`src/rtl/phase_shifter_ctrl.sv`:
```
// phase_shifter_ctrl
//
// Sequencing controller for the 1.28 GHz phase-shifter macro, running in the 40 MHz
// slow-control domain. It brings up the triple-redundant DLL (cap reset + force-down,
// then acquire), declares lock from the voted late flags, and walks the 8-bit phase
// select toward a requested value one LSB per step with a settle gap, so the macro's
// output clocks never glitch.
//
// Ports
//   clk40, rstn                   control clock, async active-low reset
//   enable                        level: 1 runs the DLL, 0 returns to IDLE
//   relock                        pulse: restart bring-up from any non-IDLE state
//   cpCurrentCfg[3:0]             charge-pump current, latched when leaving IDLE
//   dllLateA/B/C                  async late flags from the three DLL replicas
//   phaseReq[7:0], phaseReqValid  phase request {coarse[4:0], fine[2:0]}
//   phaseReqReady                 request accepted when valid && ready
//   s[7:0]                        phase select to the macro
//   dllEnableA/B/C, dllCapResetA/B/C, dllForceDown, dllChargePumpCurrent[3:0]
//                                 DLL configuration pins
//   dllLocked                     lock status
//   lockFailCnt[3:0]              acquire timeouts that forced a cap reset, saturating

module phase_shifter_ctrl #(
  parameter int unsigned CAP_RESET_CYCLES = 16,
  parameter int unsigned LOCK_WINDOW      = 64,
  parameter int unsigned LOCK_TOGGLES     = 4,
  parameter int unsigned MAX_TRIES        = 4,
  parameter int unsigned SETTLE_CYCLES    = 4
) (
  input  logic       clk40,
  input  logic       rstn,
  input  logic       enable,
  input  logic       relock,
  input  logic [3:0] cpCurrentCfg,
  input  logic       dllLateA,
  input  logic       dllLateB,
  input  logic       dllLateC,
  input  logic [7:0] phaseReq,
  input  logic       phaseReqValid,
  output logic       phaseReqReady,
  output logic [7:0] s,
  output logic       dllEnableA,
  output logic       dllEnableB,
  output logic       dllEnableC,
  output logic       dllCapResetA,
  output logic       dllCapResetB,
  output logic       dllCapResetC,
  output logic       dllForceDown,
  output logic [3:0] dllChargePumpCurrent,
  output logic       dllLocked,
  output logic [3:0] lockFailCnt
);

  localparam int unsigned CapW = $clog2(CAP_RESET_CYCLES + 1);
  localparam int unsigned WinW = $clog2(LOCK_WINDOW + 1);
  localparam int unsigned TogW = $clog2(LOCK_TOGGLES + 1);
  localparam int unsigned TryW = $clog2(MAX_TRIES + 1);
  localparam int unsigned SetW = $clog2(SETTLE_CYCLES + 1);

  localparam logic [CapW-1:0] CapLast = CapW'(CAP_RESET_CYCLES - 1);
  localparam logic [WinW-1:0] WinLast = WinW'(LOCK_WINDOW - 1);
  localparam logic [TogW-1:0] TogLast = TogW'(LOCK_TOGGLES - 1);
  localparam logic [TryW-1:0] TryLast = TryW'(MAX_TRIES - 1);
  localparam logic [SetW-1:0] SetLast = SetW'(SETTLE_CYCLES - 1);

  typedef enum logic [2:0] {
    StIdle,
    StCapRst,
    StAcquire,
    StLocked,
    StStep,
    StSettle
  } state_e;

  state_e          state_q;
  logic [2:0]      meta_q, sync_q;
  logic            late, late_d_q, toggle;
  logic [CapW-1:0] cap_cnt_q;
  logic [WinW-1:0] win_cnt_q, quiet_cnt_q;
  logic [TogW-1:0] tog_cnt_q;
  logic [TryW-1:0] try_cnt_q;
  logic [SetW-1:0] settle_cnt_q;
  logic [7:0]      target_q, s_q;
  logic            dll_en_q, cap_reset_q, force_down_q, locked_q, ready_q;
  logic [3:0]      cp_current_q, fail_cnt_q;

  logic            monitoring, lock_lost, acq_lock, acq_fail, relock_hit, handshake;

  // Per-replica 2-flop synchronizers, then a 2-of-3 vote.
  always_ff @(posedge clk40 or negedge rstn) begin
    if (!rstn) begin
      meta_q   <= '0;
      sync_q   <= '0;
      late_d_q <= 1'b0;
    end else begin
      meta_q   <= {dllLateC, dllLateB, dllLateA};
      sync_q   <= meta_q;
      late_d_q <= late;
    end
  end

  assign late   = (sync_q[0] & sync_q[1]) | (sync_q[0] & sync_q[2]) | (sync_q[1] & sync_q[2]);
  assign toggle = late ^ late_d_q;

  // Lock monitor spans LOCKED, STEP and SETTLE: LOCK_WINDOW consecutive quiet cycles lose lock.
  assign monitoring = (state_q == StLocked) || (state_q == StStep) || (state_q == StSettle);
  assign lock_lost  = monitoring && !toggle && (quiet_cnt_q == WinLast);
  assign acq_lock   = (state_q == StAcquire) && toggle && (tog_cnt_q == TogLast);
  assign acq_fail   = (state_q == StAcquire) && !acq_lock && (win_cnt_q == WinLast) &&
                      (try_cnt_q == TryLast);
  assign relock_hit = relock && (state_q != StIdle);
  assign handshake  = (state_q == StLocked) && phaseReqValid && ready_q;

  always_ff @(posedge clk40 or negedge rstn) begin
    if (!rstn) begin
      state_q      <= StIdle;
      cap_cnt_q    <= '0;
      win_cnt_q    <= '0;
      quiet_cnt_q  <= '0;
      tog_cnt_q    <= '0;
      try_cnt_q    <= '0;
      settle_cnt_q <= '0;
      target_q     <= '0;
      s_q          <= '0;
      dll_en_q     <= 1'b0;
      cap_reset_q  <= 1'b1;
      force_down_q <= 1'b0;
      locked_q     <= 1'b0;
      ready_q      <= 1'b0;
      cp_current_q <= '0;
      fail_cnt_q   <= '0;
    end else if (!enable) begin
      // s is deliberately left alone so the macro keeps its last phase.
      state_q      <= StIdle;
      dll_en_q     <= 1'b0;
      cap_reset_q  <= 1'b1;
      force_down_q <= 1'b0;
      locked_q     <= 1'b0;
      ready_q      <= 1'b0;
    end else if ((state_q == StIdle) || relock_hit || acq_fail || lock_lost) begin
      if (state_q == StIdle) begin
        cp_current_q <= cpCurrentCfg;
      end
      if (acq_fail && !relock_hit && fail_cnt_q != 4'hf) begin
        fail_cnt_q <= fail_cnt_q + 4'd1;
      end
      state_q      <= StCapRst;
      cap_cnt_q    <= '0;
      dll_en_q     <= 1'b1;
      cap_reset_q  <= 1'b1;
      force_down_q <= 1'b1;
      locked_q     <= 1'b0;
      ready_q      <= 1'b0;
    end else begin
      if (monitoring) begin
        quiet_cnt_q <= toggle ? '0 : quiet_cnt_q + 1'b1;
      end
      unique case (state_q)
        StCapRst: begin
          if (cap_cnt_q == CapLast) begin
            state_q      <= StAcquire;
            cap_reset_q  <= 1'b0;
            force_down_q <= 1'b0;
            win_cnt_q    <= '0;
            tog_cnt_q    <= '0;
            try_cnt_q    <= '0;
          end else begin
            cap_cnt_q <= cap_cnt_q + 1'b1;
          end
        end
        StAcquire: begin
          if (acq_lock) begin
            state_q     <= StLocked;
            locked_q    <= 1'b1;
            ready_q     <= 1'b1;
            quiet_cnt_q <= '0;
          end else if (win_cnt_q == WinLast) begin
            // Short window: start a fresh one (acq_fail handled the last try above).
            win_cnt_q <= '0;
            tog_cnt_q <= '0;
            try_cnt_q <= try_cnt_q + 1'b1;
          end else begin
            win_cnt_q <= win_cnt_q + 1'b1;
            if (toggle) begin
              tog_cnt_q <= tog_cnt_q + 1'b1;
            end
          end
        end
        StLocked: begin
          if (handshake) begin
            target_q <= phaseReq;
            if (phaseReq != s_q) begin
              state_q <= StStep;
              ready_q <= 1'b0;
            end
          end
        end
        StStep: begin
          if (target_q > s_q) begin
            s_q <= s_q + 8'd1;
          end else if (target_q < s_q) begin
            s_q <= s_q - 8'd1;
          end
          state_q      <= StSettle;
          settle_cnt_q <= '0;
        end
        StSettle: begin
          if (settle_cnt_q == SetLast) begin
            if (s_q != target_q) begin
              state_q <= StStep;
            end else begin
              state_q <= StLocked;
              ready_q <= 1'b1;
            end
          end else begin
            settle_cnt_q <= settle_cnt_q + 1'b1;
          end
        end
        default: state_q <= StIdle;
      endcase
    end
  end

  assign phaseReqReady        = ready_q;
  assign s                    = s_q;
  assign dllEnableA           = dll_en_q;
  assign dllEnableB           = dll_en_q;
  assign dllEnableC           = dll_en_q;
  assign dllCapResetA         = cap_reset_q;
  assign dllCapResetB         = cap_reset_q;
  assign dllCapResetC         = cap_reset_q;
  assign dllForceDown         = force_down_q;
  assign dllChargePumpCurrent = cp_current_q;
  assign dllLocked            = locked_q;
  assign lockFailCnt          = fail_cnt_q;

endmodule

```
`config.mk`:
```
export PLATFORM = asap7
export DESIGN_NAME = phase_shifter_ctrl
export DESIGN_NICKNAME = d
export VERILOG_FILES = /design/src/rtl/phase_shifter_ctrl.sv
export SDC_FILE = /design/constraint.sdc
export NUM_CORES = 1
export LEC_CHECK = 0
export BUFFER_PORTS_ARGS = -buffer_cell BUFx2_ASAP7_75t_R
export CAP_MARGIN = 10
export CORE_MARGIN = 0.5
export CORE_UTILIZATION = 53
export CORNER = TC
export CTS_CLUSTER_SIZE = 10
export DETAILED_ROUTE_END_ITERATION = 10
export PLACE_DENSITY = 0.74
export SYNTH_ARGS = -nofsm -noshare
export SYNTH_HDL_FRONTEND = slang
export SYNTH_SLANG_ARGS = --single-unit
export TNS_END_PERCENT = 30
```
`constraint.sdc`:
```
# times in ps, capacitances in fF
create_clock -name clk40 -period 640 [get_ports clk40]
set_input_delay 192 -clock clk40 [delete_from_list [all_inputs] [get_ports clk40]]
set_output_delay 192 -clock clk40 [all_outputs]
set_load 2 [all_outputs]
```
# Word-level counts from Yosys, hierarchy flattened
# Cells that the tools add are included.
# totals
latch_bits,0
mem_bits_ro,0
n_memories,0
ram_bits,0
word_cells,159
in_bits,20
output_inout_bits,25
register_bits,67
# op_classes
multipliers,0
eq_ne,32
n_div,0
magnitude_cmp,2
n_mux,50
reduce_logical,40
add_sub_neg,9
bitwise,7
shift,0
# ops
op,count
two-way mux 7 bit,7
two-way mux 3 bit,15
one-hot mux 3 bit (2 select lines),3
AND reduction 6 bit,3
two-way mux 1 bit,17
two-way mux 8 bit,2
!= test 8 bit,2
equality test 3 x 2 -> 1 bit (second input constant),5
two-way mux 5 bit,3
one-hot mux 3 bit (5 select lines),1
adder 7 x 1 -> 7 bit (second input constant),2
equality test 7 x 6 -> 1 bit (second input constant),2
one-hot mux 7 bit (2 select lines),1
logical AND 1 bit,12
!= test 3 x 1 -> 1 bit (second input constant),4
!= test 4 bit (second input constant),3
AND reduction 4 bit,3
AND reduction 5 bit,2
adder 3 x 1 -> 3 bit (second input constant),3
AND reduction 3 bit,3
adder 8 x 1 -> 8 bit (second input constant),1
> comparator 8 bit,1
less-than comparator 8 bit,1
!= test 2 bit (second input constant),4
other kinds (22),40

# Longest topological paths before layout
# Gate-level depths: netlist of the first run.
# logic_depth
depth_word,14
ltp_mapped,12
depth_no_buf,11

# Worst setup path before layout of the first run
# Ideal clock, no wire load.
# synth_path
path_type,reg2reg
start,"register s_q[1], in the netlist s[1]"
end,"register s_q[6], in the netlist s[6]"
n_path_buf,0
period_less_slack_ps,428.8
setup_time_ps,8.5
arrival_ps,420.2
path_stages_with_launch,12
path_slack_ps,211.2
required_time_ps,631.5
path_cell_list,DFFASRHQNx1 -> INVx1 -> OA211x2 -> AOI221x1 -> OA211x2 -> OAI21x1 -> INVx2 -> FAx1 -> AND3x1 -> AND4x1 -> OA21x2 -> XNOR2x2
# synth_via
elab_chain_len,3
word_cells_on_any_way,8
cone_classes,2 x add/sub; 2 x order compare; 2 x mux; 2 x reduce/logical
# synth_rtl
item,line,source
"start, declared",83,"logic [7:0] target_q, s_q;"
"start signal, assigned",200,s_q <= s_q + 8'd1;
"start signal, assigned",202,s_q <= s_q - 8'd1;
subtractor 8 x 1 -> 8 bit (tied with other cells),202,
two-way mux 8 bit or nonzero test 2 bit (tied branches),-,
two-way mux 8 bit or AND reduction 4 bit (tied branches),-,
# Several ways; a longest one is shown, not always the timed one. The select of a mux whose other input is x is not followed.
# A chain may end at the register's enable or synchronous reset.

# Worst setup path after layout of the first run
# layout_path
start,register win_cnt_q[0]
end,register settle_cnt_q[2]
# layout_via
elab_chain_len,7
# layout_rtl
item,line,source
"start, declared",79,"logic [WinW-1:0] win_cnt_q, quiet_cnt_q;"
"start signal, assigned",183,win_cnt_q <= win_cnt_q + 1'b1;
equality test 7 x 6 -> 1 bit,109,assign acq_fail = (state_q == StAcquire) && !acq_lock && (win_cnt_q == WinLast) &&
logical AND 1 bit (2 in a row),109,
logical OR 1 bit (2 in a row),140,end else if ((state_q == StIdle) || relock_hit || acq_fail || lock_lost) begin
inverter 1 bit (no source line),-,
AND reduction 4 bit (no source line),-,
"end signal, assigned",216,settle_cnt_q <= settle_cnt_q + 1'b1;
"end, declared",82,logic [SetW-1:0] settle_cnt_q;
# Every way passes these cells.

==> qor.yml, run 1 <==
ys_ff_latch: 67
crit_path_end_kind: "flip-flop"
vias_per_cell: 6.79
vdd_drop_max_v: 0.00191
drt-initial-drc-count: 106
synth_flop_cell: "DFFASRHQNx1"
wl_m2_um: 410
pwr-share-clk_pct: 37.0
port_buffers: 44
clockRootBuffer: "BUFx2"
drc_errors: 0
slew_headroom_pct: 48.3
yosys.area.top_type: "DFFASRHQNx1"
postSynthAreaPerCell_um2: 0.142
start_util_pct: 54.8
stdcell_count: 592
yosysTopAreaCellShare_pct: 43.4
wl_m4_um: 71
clock_sink_count: 67
postRouteAntennaNets: 0
cts-buffers-inserted: 9
final.period_utilization_pct: 73.6
async_reset_ff_share_pct: 100
place_ws_ps: 165
dieArea_um2: 132
synth_warnings: 1
worst_slew_pin_slew_ps: 165
hold_violations: 0
post_synth_num_cell_types: 38
switching_share_pct: 30.4
critical_path.startpoint: "win_cnt_q[0]$_DFFE_PN0P_"
cts_tree: "built"
hold_path_class: "reg -> reg"
hold_buffers: 0
reg2regPathDepth: 8
cts_resized: 0
required_ps: 688
routabilityCongestion: 0.537
grt_overflow: 0
core_um2: 107
internal_power_uw: 165
p_sw_uw: 72.1
drive_above_1_share_pct: 31.0
dp_hpwl_um: 742
critPathArrivalTime_ps: 519
fillers: 573
post-route-min-period_ps: 471
report.final.setup_viol: 0
antenna_cells: 0
r2r_end: "settle_cnt_q[2]$_DFFE_PN0P_"
rows: 38
place_inst: 576
setup.worst_path.end: "settle_cnt_q[2]$_DFFE_PN0P_"
drv_slew: 0
worstPathMaxFanout: 20
grt_setup_unrepaired: "false"
ys_top_cells_by_area: "DFFASRHQNx1, XNOR2x2, OA21x2"
finalPower_uw: 237
layout.nets: 532
p_leak_uw: 0.0528
grt_usage_pct: 9.44
grt_pass1_wl_um: 1650
htree_levels: 3
post-cts-setup-buffer-count: 0
grt_pass1_vias: 3704
criticalPathCategory: "reg -> reg"
comb_power_share_pct: 15.5
chipWidth_um: 11.5
netlist_area_um2: 58.6
die_y_um: 11.5
finalWirelength_um: 1000
fmax_mhz: 2120
io_pins: 45
synthCells: 412
setup_tns_ps: 0
drv_cap: 0
wl_per_cell_um: 1.69
grt_max_degree: 42
hp-start: "meta_q[2]$_DFF_PN0_"
reg2reg_from: "win_cnt_q[0]$_DFFE_PN0P_"
startpoint_type: "flip-flop"
setup_ws_ps: 169
path_clk_slew_ps: 34
worst_clock_skew_ps: 6.46
area_growth_pct: 13.8
clock_latency_ps: 64
r2r_slack_ps: 169
sequentialPowerShare_pct: 47.5
ys_seq_area_share_pct: 43.4
powerDensity_nw_per_um2: 3560
num_vias: 4021
wl_m3_um: 491
clockBufferDepth: 2
status: "finished clean"
drtPass1Iterations: 4
power by group through the flow:
stage               logic (uW)  registers (uW)  clock network (uW)
detailed placement        36.7             116                   0
global placement          36.1             116                   0
finish                    36.7             113                87.7
global route              38.8             113                93.2
CTS                       36.7             113                89.1
floorplan                 29.5             114                   0
metal layers:
| layer | track usage, % | part of all wire (%) |
|---|---|---|
| M2 | 23.0 | 41 |
| M3 | 18.3 | 49 |
| M7 | 0 | 0 |
| M4 | 2.21 | 7.1 |
| M6 | 0 | 0 |
| M5 | 3.15 | 2.7 |
kinds of logic (layout without fill, tap and decap cells):
group | Yosys count | in the layout | synth area share, %
flops | 67 | 67 | 43.4
simple gates | 124 | 124 | 19.8
xor+xnor | 28 | 28 | 7.69
buf+inv | 76 | 114 | 7.52
other cells | 1 | 67 | 0.0747
compound gates | 114 | 114 | 21.0
fa+ha+maj | 2 | 2 | 0.573
cell usage after synthesis (2+ instances only):
| cell | instances |
|---|---|
| AO21x2 | 8 |
| AOI21x1 | 9 |
| INVx2 | 2 |
| OA22x2 | 2 |
| OR2x2 | 5 |
| BUFx3 | 3 |
| AND4x1 | 12 |
| AND2x4 | 2 |
| XNOR2x2 | 26 |
| BUFx2 | 17 |
| OAI22x1 | 2 |
| NOR2x1 | 26 |
| OA21x2 | 30 |
| AOI22x1 | 2 |
| BUFx6f | 2 |
| INVx1 | 51 |
| OA211x2 | 7 |
| OAI21x1 | 16 |
| AND3x1 | 11 |
| OR4x1 | 11 |
| AND2x2 | 13 |
| OR5x1 | 6 |
| OR3x1 | 14 |
| DFFASRHQNx1 | 67 |
| AO21x1 | 33 |
| NAND2x1 | 22 |
| AO211x2 | 2 |
layout make-up:
type | instances | area, um^2 | area share (%)
multi-input combinational | 268 | 28.7 | 43.1
sequential | 67 | 25.4 | 38.1
timing repair buffer | 45 | 3.30 | 4.94
tie | 67 | 2.93 | 4.40
inverter | 53 | 2.35 | 3.52
tap | 76 | 2.22 | 3.33
clock buffer | 14 | 1.59 | 2.38
clock inverter | 2 | 0.160 | 0.241
cell usage in the layout, fill, tap and decap left out, drive strengths merged, types with 11 or more instances in the layout:
master and instances:
AND2 15, AND3 11, AND4 12, AO21 41, BUF 59, DFFASRHQN 67, INV 55, NAND2 22
NOR2 26, OA21 30, OAI21 16, OR3 14, OR4 11, TIEHI 67, XNOR2 27
registers in the layout, indices dropped and copies added, names as in the netlist, 3 cells and up:
| name | cells |
|---|---|
| cap_cnt_q | 5 |
| dllChargePumpCurrent | 4 |
| lockFailCnt | 4 |
| meta_q | 3 |
| quiet_cnt_q | 7 |
| s | 8 |
| settle_cnt_q | 3 |
| state_q | 3 |
| sync_q | 3 |
| target_q | 8 |
| tog_cnt_q | 3 |
| try_cnt_q | 3 |
| win_cnt_q | 7 |
critical path, stage by stage (launching register included):
cell	delay (ps)
DFFASRHQNx1	84
OR5x1	66
OR3x1	45
AO211x2	33
OA211x2	51
NAND2x1	83
NOR2x1	48
OA21x2	30
NOR2x1	10
through the flow:
stage               instance area, um^2  utilization [%]  hold slack (ps)
global route                       66.6             62.3             40.1
global placement                   64.9             60.7             47.0
finish                             66.6             62.3             41.2
detailed placement                 64.9             60.7             47.6
CTS                                66.6             62.3             41.6
floorplan                          61.4                -             46.6
worst min-delay path by stage:
stage                     slack, ps                   to  cells after the start
after floorplan                  47  sync_q[0]$_DFF_PN0_                      1
after global placement           47  sync_q[1]$_DFF_PN0_                      1
after detailed placement         48  sync_q[1]$_DFF_PN0_                      1
after CTS                        42  sync_q[2]$_DFF_PN0_                      1
after global routing             40  sync_q[2]$_DFF_PN0_                      1
final                            41  sync_q[2]$_DFF_PN0_                      1
Power figures use the tool's default switching activity.
==> run 2: changes to the inputs <==
Clock period 640 ps to 480 ps, I/O delays scaled along.
==> qor.yml, run 2 (synthesis results as in run 1) <==
status: "finished clean"
clock_sink_count: 67  # unchanged
finalPower_uw: 303  # +28%
clockBufferDepth: 2  # unchanged
startpoint_type: "flip-flop"
drc_errors: 0  # unchanged
comb_power_share_pct: 16.7  # +1.2 points
grt_pass1_vias: 3848  # +3.9%
hold_buffers: 0  # unchanged
drive_above_1_share_pct: 32.1  # +1.1 points
drtPass1Iterations: 3  # -1
crit_path_end_kind: "flip-flop"
area_growth_pct: 14.7
finalWirelength_um: 1020  # +2.2%
cts_resized: 0  # unchanged
grt_max_degree: 40  # -4.8%
final-seq-area_um2: 25.4  # unchanged
worst_slew_pin_slew_ps: 191  # +25.7 ps
critPathArrivalTime_ps: 485  # -34 ps
post-cts-setup-buffer-count: 0  # unchanged
chipWidth_um: 11.5  # unchanged
sequentialPowerShare_pct: 49.2  # +1.7 points
grt_pass1_wl_um: 1750  # +5.8%
final.period_utilization_pct: 91.5  # +18 points
final_util_pct: 62.8  # +0.49 points
fmax_mhz: 2280  # +7.2%
criticalPathCategory: "reg -> reg"
crit_chain: "OR5x1 > OR3x1 > AO211x2 > OA211x2 > AND2x4 > AND4x1 > NOR2x1 > AO21x2"
required_ps: 525  # -163 ps
grt_usage_pct: 10.0  # +0.58 points
post-route-min-period_ps: 439  # -31.6 ps
p_leak_uw: 0.0539  # +2.2%
clock_latency_ps: 63  # about the same
htree_levels: 3  # unchanged
powerDensity_nw_per_um2: 4520  # +27%
start_util_pct: 54.8  # unchanged
path_clk_slew_ps: 34  # about the same
pwr-share-clk_pct: 34.1  # -2.9 points
worstPathMaxFanout: 16  # -20%
crit_path_max_incr_delay_ps: 84  # about the same
cts_tree: "built"
port_buffers: 44  # unchanged
io_pins: 45  # unchanged
grt_overflow: 0  # unchanged
switching_share_pct: 31.5  # +1.1 points
num_vias: 3977  # -1.1%
drv_slew: 0  # unchanged
report.final.setup_viol: 0  # unchanged
fillers: 573  # unchanged
drt-initial-drc-count: 62  # -42%
hold_violations: 0  # unchanged
final_cell_mix: "DFFASRHQNx1, TIEHIx1, BUFx2, INVx1, AO21x1"
rows: 38  # unchanged
multiInputGateArea_um2: 28.7  # unchanged
core_um2: 107  # unchanged
wl_per_cell_um: 1.70  # +0.84%
die_y_um: 11.5  # unchanged
routabilityCongestion: 0.556  # +3.5%
grt_setup_unrepaired: "false"
vias_per_cell: 6.63  # -2.4%
vdd_drop_max_v: 0.00183  # -4.2%
critPathSlowestCell: "DFFASRHQNx1"
postRouteAntennaNets: 0  # unchanged
antenna_cells: 0  # unchanged
p_sw_uw: 95.7  # +33%
drv_cap: 0  # unchanged
internal_power_uw: 208  # +26%
dieArea_um2: 132  # unchanged
hold_path_class: "reg -> reg"
layout.nets: 540  # +1.5%
dp_hpwl_um: 782  # +5.4%
slew_headroom_pct: 40.3  # -8.0 points
whs_ps: 43.0  # +1.76 ps
worst_clock_skew_ps: 6.03  # -0.429 ps
cts-buffers-inserted: 9  # unchanged
setup_tns_ps: 0  # unchanged
clockRootBuffer: "BUFx2"
run 2: changes by cell type in the layout (fill, tap and decap cells not counted):
cell	before	now
BUFx3	1	8
INVx3	1	2
BUFx2	53	54
BUFx10	2	1
BUFx6f	0	1
BUFx8	3	2
run 2: metrics by stage:
stage	area, um^2	instances	setup WS (ps)
finish	67.2	600	40.8
global route	67.2	600	28.2
CTS	67.2	600	43.2
detailed placement	65.7	584	48.4
global placement	65.7	584	54.1
floorplan	61.4	478	51.2
run 2: path summary, 6_finish.rpt:
kind | start | to | slack, ps | depth (start not counted)
max in group asynchronous | rstn | s[5]$_DFFE_PN0P_ | 276 | 2
setup reg to reg | win_cnt_q[0]$_DFFE_PN0P_ | target_q[5]$_DFFE_PN0P_ | 41 | 8
hold / removal | meta_q[1]$_DFF_PN0_ | sync_q[1]$_DFF_PN0_ | 43 | 1
setup / recovery | win_cnt_q[0]$_DFFE_PN0P_ | target_q[5]$_DFFE_PN0P_ | 41 | 8
hold reg to reg | meta_q[1]$_DFF_PN0_ | sync_q[1]$_DFF_PN0_ | 43 | 1
min in group asynchronous | rstn | win_cnt_q[4]$_DFFE_PN0P_ | 105 | 1
run 2: power by group through the flow:
stage | clock network [uW] | registers, uW | logic, uW
floorplan | 0 | 153 | 39.3
global placement | 0 | 153 | 49.8
detailed placement | 0 | 154 | 50.5
CTS | 105 | 149 | 50.6
global route | 111 | 150 | 53.8
finish | 104 | 149 | 50.6
run 2: metal layers:
layer	wire, um	vias up	GRT usage, %
M7	0	-	0
M6	0	0	0
M5	27	0	3.19
M4	93	30	2.30
M3	500	216	19.9
M2	401	2198	24.1
M1	-	1533	-
run 2: worst max-delay path: cells and delay by family (launching register included):
family / cells / cell delay [ps]
flip-flops: 1 / 84
AO/OA/AOI/OAI: 3 / 104
AND/OR/NAND/NOR: 5 / 230
run 2: layout make-up:
| type | count | share of cell area, % |
|---|---|---|
| Clock inverter | 3 | 0.347 |
| Tap cell | 76 | 3.30 |
| Tie cell | 67 | 4.36 |
| Inverter | 53 | 3.49 |
| Timing Repair Buffer | 53 | 6.03 |
| Sequential cell | 67 | 37.8 |
| Clock buffer | 13 | 1.91 |
| Multi-Input combinational cell | 268 | 42.7 |
==> run 3: changes to the inputs <==
Settings changed: CORE_MARGIN 0.5 to 2.
==> qor.yml, run 3 (synthesis results as in run 1) <==
status: "finished clean"
antenna_cells: 0  # unchanged
post-route-min-period_ps: 441  # +1.78 ps
path_delay_family: "simple AND/OR/NAND/NOR gates"
required_ps: 524  # about the same
p_leak_uw: 0.0536  # -0.57%
clockBufferDepth: 2  # unchanged
startpoint_type: "flip-flop"
criticalPathCategory: "reg -> reg"
vias_per_cell: 6.81  # +2.8%
postRouteAntennaNets: 0  # unchanged
num_vias: 4081  # +2.6%
drt-initial-drc-count: 113  # +82%
die_y_um: 14.5  # +26%
layout.nets: 539  # -0.19%
dp_hpwl_um: 858  # +9.8%
grt_pass1_vias: 3667  # -4.7%
finalPower_uw: 301  # -0.80%
clock_sink_count: 67  # unchanged
grt_overflow: 0  # unchanged
path_clk_slew_ps: 31  # -3 ps
critPathSlowestCell: "DFFASRHQNx1"
core_um2: 107  # unchanged
worst_clock_skew_ps: 5.66  # -0.370 ps
final.period_utilization_pct: 91.9  # +0.37 points
fmax_mhz: 2270  # -0.40%
cts_resized: 0  # unchanged
final_util_pct: 62.7  # -0.12 points
start_util_pct: 54.8  # unchanged
cts_tree: "built"
whs_ps: 40.3  # -2.72 ps
crit_chain: "OR5x1 > OR3x1 > AO211x2 > OA211x2 > AND2x4 > AND4x1 > NOR2x1 > AO21x2"
worstPathMaxFanout: 16  # unchanged
wl_per_cell_um: 1.85  # +8.8%
routabilityCongestion: 0.562  # +1.1%
setup_tns_ps: 0  # unchanged
report.final.setup_viol: 0  # unchanged
vdd_drop_max_v: 0.00195  # +6.6%
slew_headroom_pct: 40.8  # +0.54 points
finalWirelength_um: 1110  # +8.6%
crit_path_max_incr_delay_ps: 83  # about the same
cts-buffers-inserted: 9  # unchanged
path_depth: 8  # unchanged
fillers: 576  # +0.52%
clockRootBuffer: "BUFx2"
htree_levels: 3  # unchanged
setup.worst_path.end: "target_q[5]$_DFFE_PN0P_"
r2r_end: "target_q[5]$_DFFE_PN0P_"
final-seq-area_um2: 25.4  # unchanged
hold_violations: 0  # unchanged
area_growth_pct: 14.5
drv_cap: 0  # unchanged
clock_latency_ps: 62  # about the same
worst_slew_pin_slew_ps: 189  # -1.72 ps
r2r_slack_ps: 39  # -2 ps
cp_num_buf_inv: 0  # unchanged
reg2regPathDepth: 8  # unchanged
critPathArrivalTime_ps: 485  # about the same
multiInputGateArea_um2: 28.7  # unchanged
rows: 38  # unchanged
hold_buffers: 0  # unchanged
hold_path_class: "reg -> reg"
chipWidth_um: 14.5  # +26%
drc_errors: 0  # unchanged
port_buffers: 44  # unchanged
critical_path.startpoint: "win_cnt_q[0]$_DFFE_PN0P_"
reg2reg_from: "win_cnt_q[0]$_DFFE_PN0P_"
grt_pass1_wl_um: 1790  # +2.8%
drv_slew: 0  # unchanged
powerDensity_nw_per_um2: 4490  # -0.60%
crit_path_end_kind: "flip-flop"
grt_max_degree: 41  # +2.5%
drtPass1Iterations: 4  # +1
drive_above_1_share_pct: 31.9  # -0.13 points
grt_setup_unrepaired: "false"
final_cell_mix: "DFFASRHQNx1, TIEHIx1, BUFx2, INVx1, AO21x1"
grt_usage_pct: 6.44  # -3.6 points
dieArea_um2: 211  # +59%
post-cts-setup-buffer-count: 0  # unchanged
io_pins: 45  # unchanged
## run 3: cell type report
cell class | count | share of cell area, %
multi-input cells | 268 | 42.8
flip-flops and latches | 67 | 37.9
repair buffers | 52 | 5.92
tie cells | 67 | 4.37
inverters | 53 | 3.50
well taps | 76 | 3.31
clock buffers | 15 | 2.09
clock inverters | 1 | 0.109
## run 3: per-stage QoR
stage / instance area, um^2 / worst slack, ps / instances
floorplan: 61.4 / 51.2 / 478
global placement: 65.6 / 53.9 / 583
detailed placement: 65.6 / 46.5 / 583
CTS: 67.0 / 40.1 / 599
global route: 67.0 / 23.3 / 599
finish: 67.0 / 39.0 / 599
## run 3: how the worst min path moves through the flow
stage | startpoint | to | slack [ps] | depth (start not counted)
floorplan | meta_q[0]$_DFF_PN0_ | sync_q[0]$_DFF_PN0_ | 47 | 1
global placement | meta_q[1]$_DFF_PN0_ | sync_q[1]$_DFF_PN0_ | 47 | 1
detailed placement | meta_q[1]$_DFF_PN0_ | sync_q[1]$_DFF_PN0_ | 48 | 1
CTS | meta_q[1]$_DFF_PN0_ | sync_q[1]$_DFF_PN0_ | 42 | 1
global route | meta_q[1]$_DFF_PN0_ | sync_q[1]$_DFF_PN0_ | 44 | 1
finish | meta_q[1]$_DFF_PN0_ | sync_q[1]$_DFF_PN0_ | 40 | 1
## run 3: where the power goes
group	internal [uW]	switching, uW
logic	23.0	27.8
registers	139	10.6
clock network	46.3	54.4
## run 3: metal layers
layer / vias up / track usage (%) / wire (um)
M2: 2269 / 15.9 / 443
M5: 0 / 2.24 / 36
M3: 249 / 11.8 / 513
M7: - / 0 / 0
M4: 30 / 1.68 / 117
M1: 1533 / - / -
M6: 0 / 0 / 0
## run 3: worst reg2reg max path, stage by stage (launching register included)
cell and delay (ps):
DFFASRHQNx1 83, OR5x1 66, OR3x1 45, AO211x2 33
OA211x2 51, AND2x4 33, AND4x1 66, NOR2x1 25
AO21x2 21
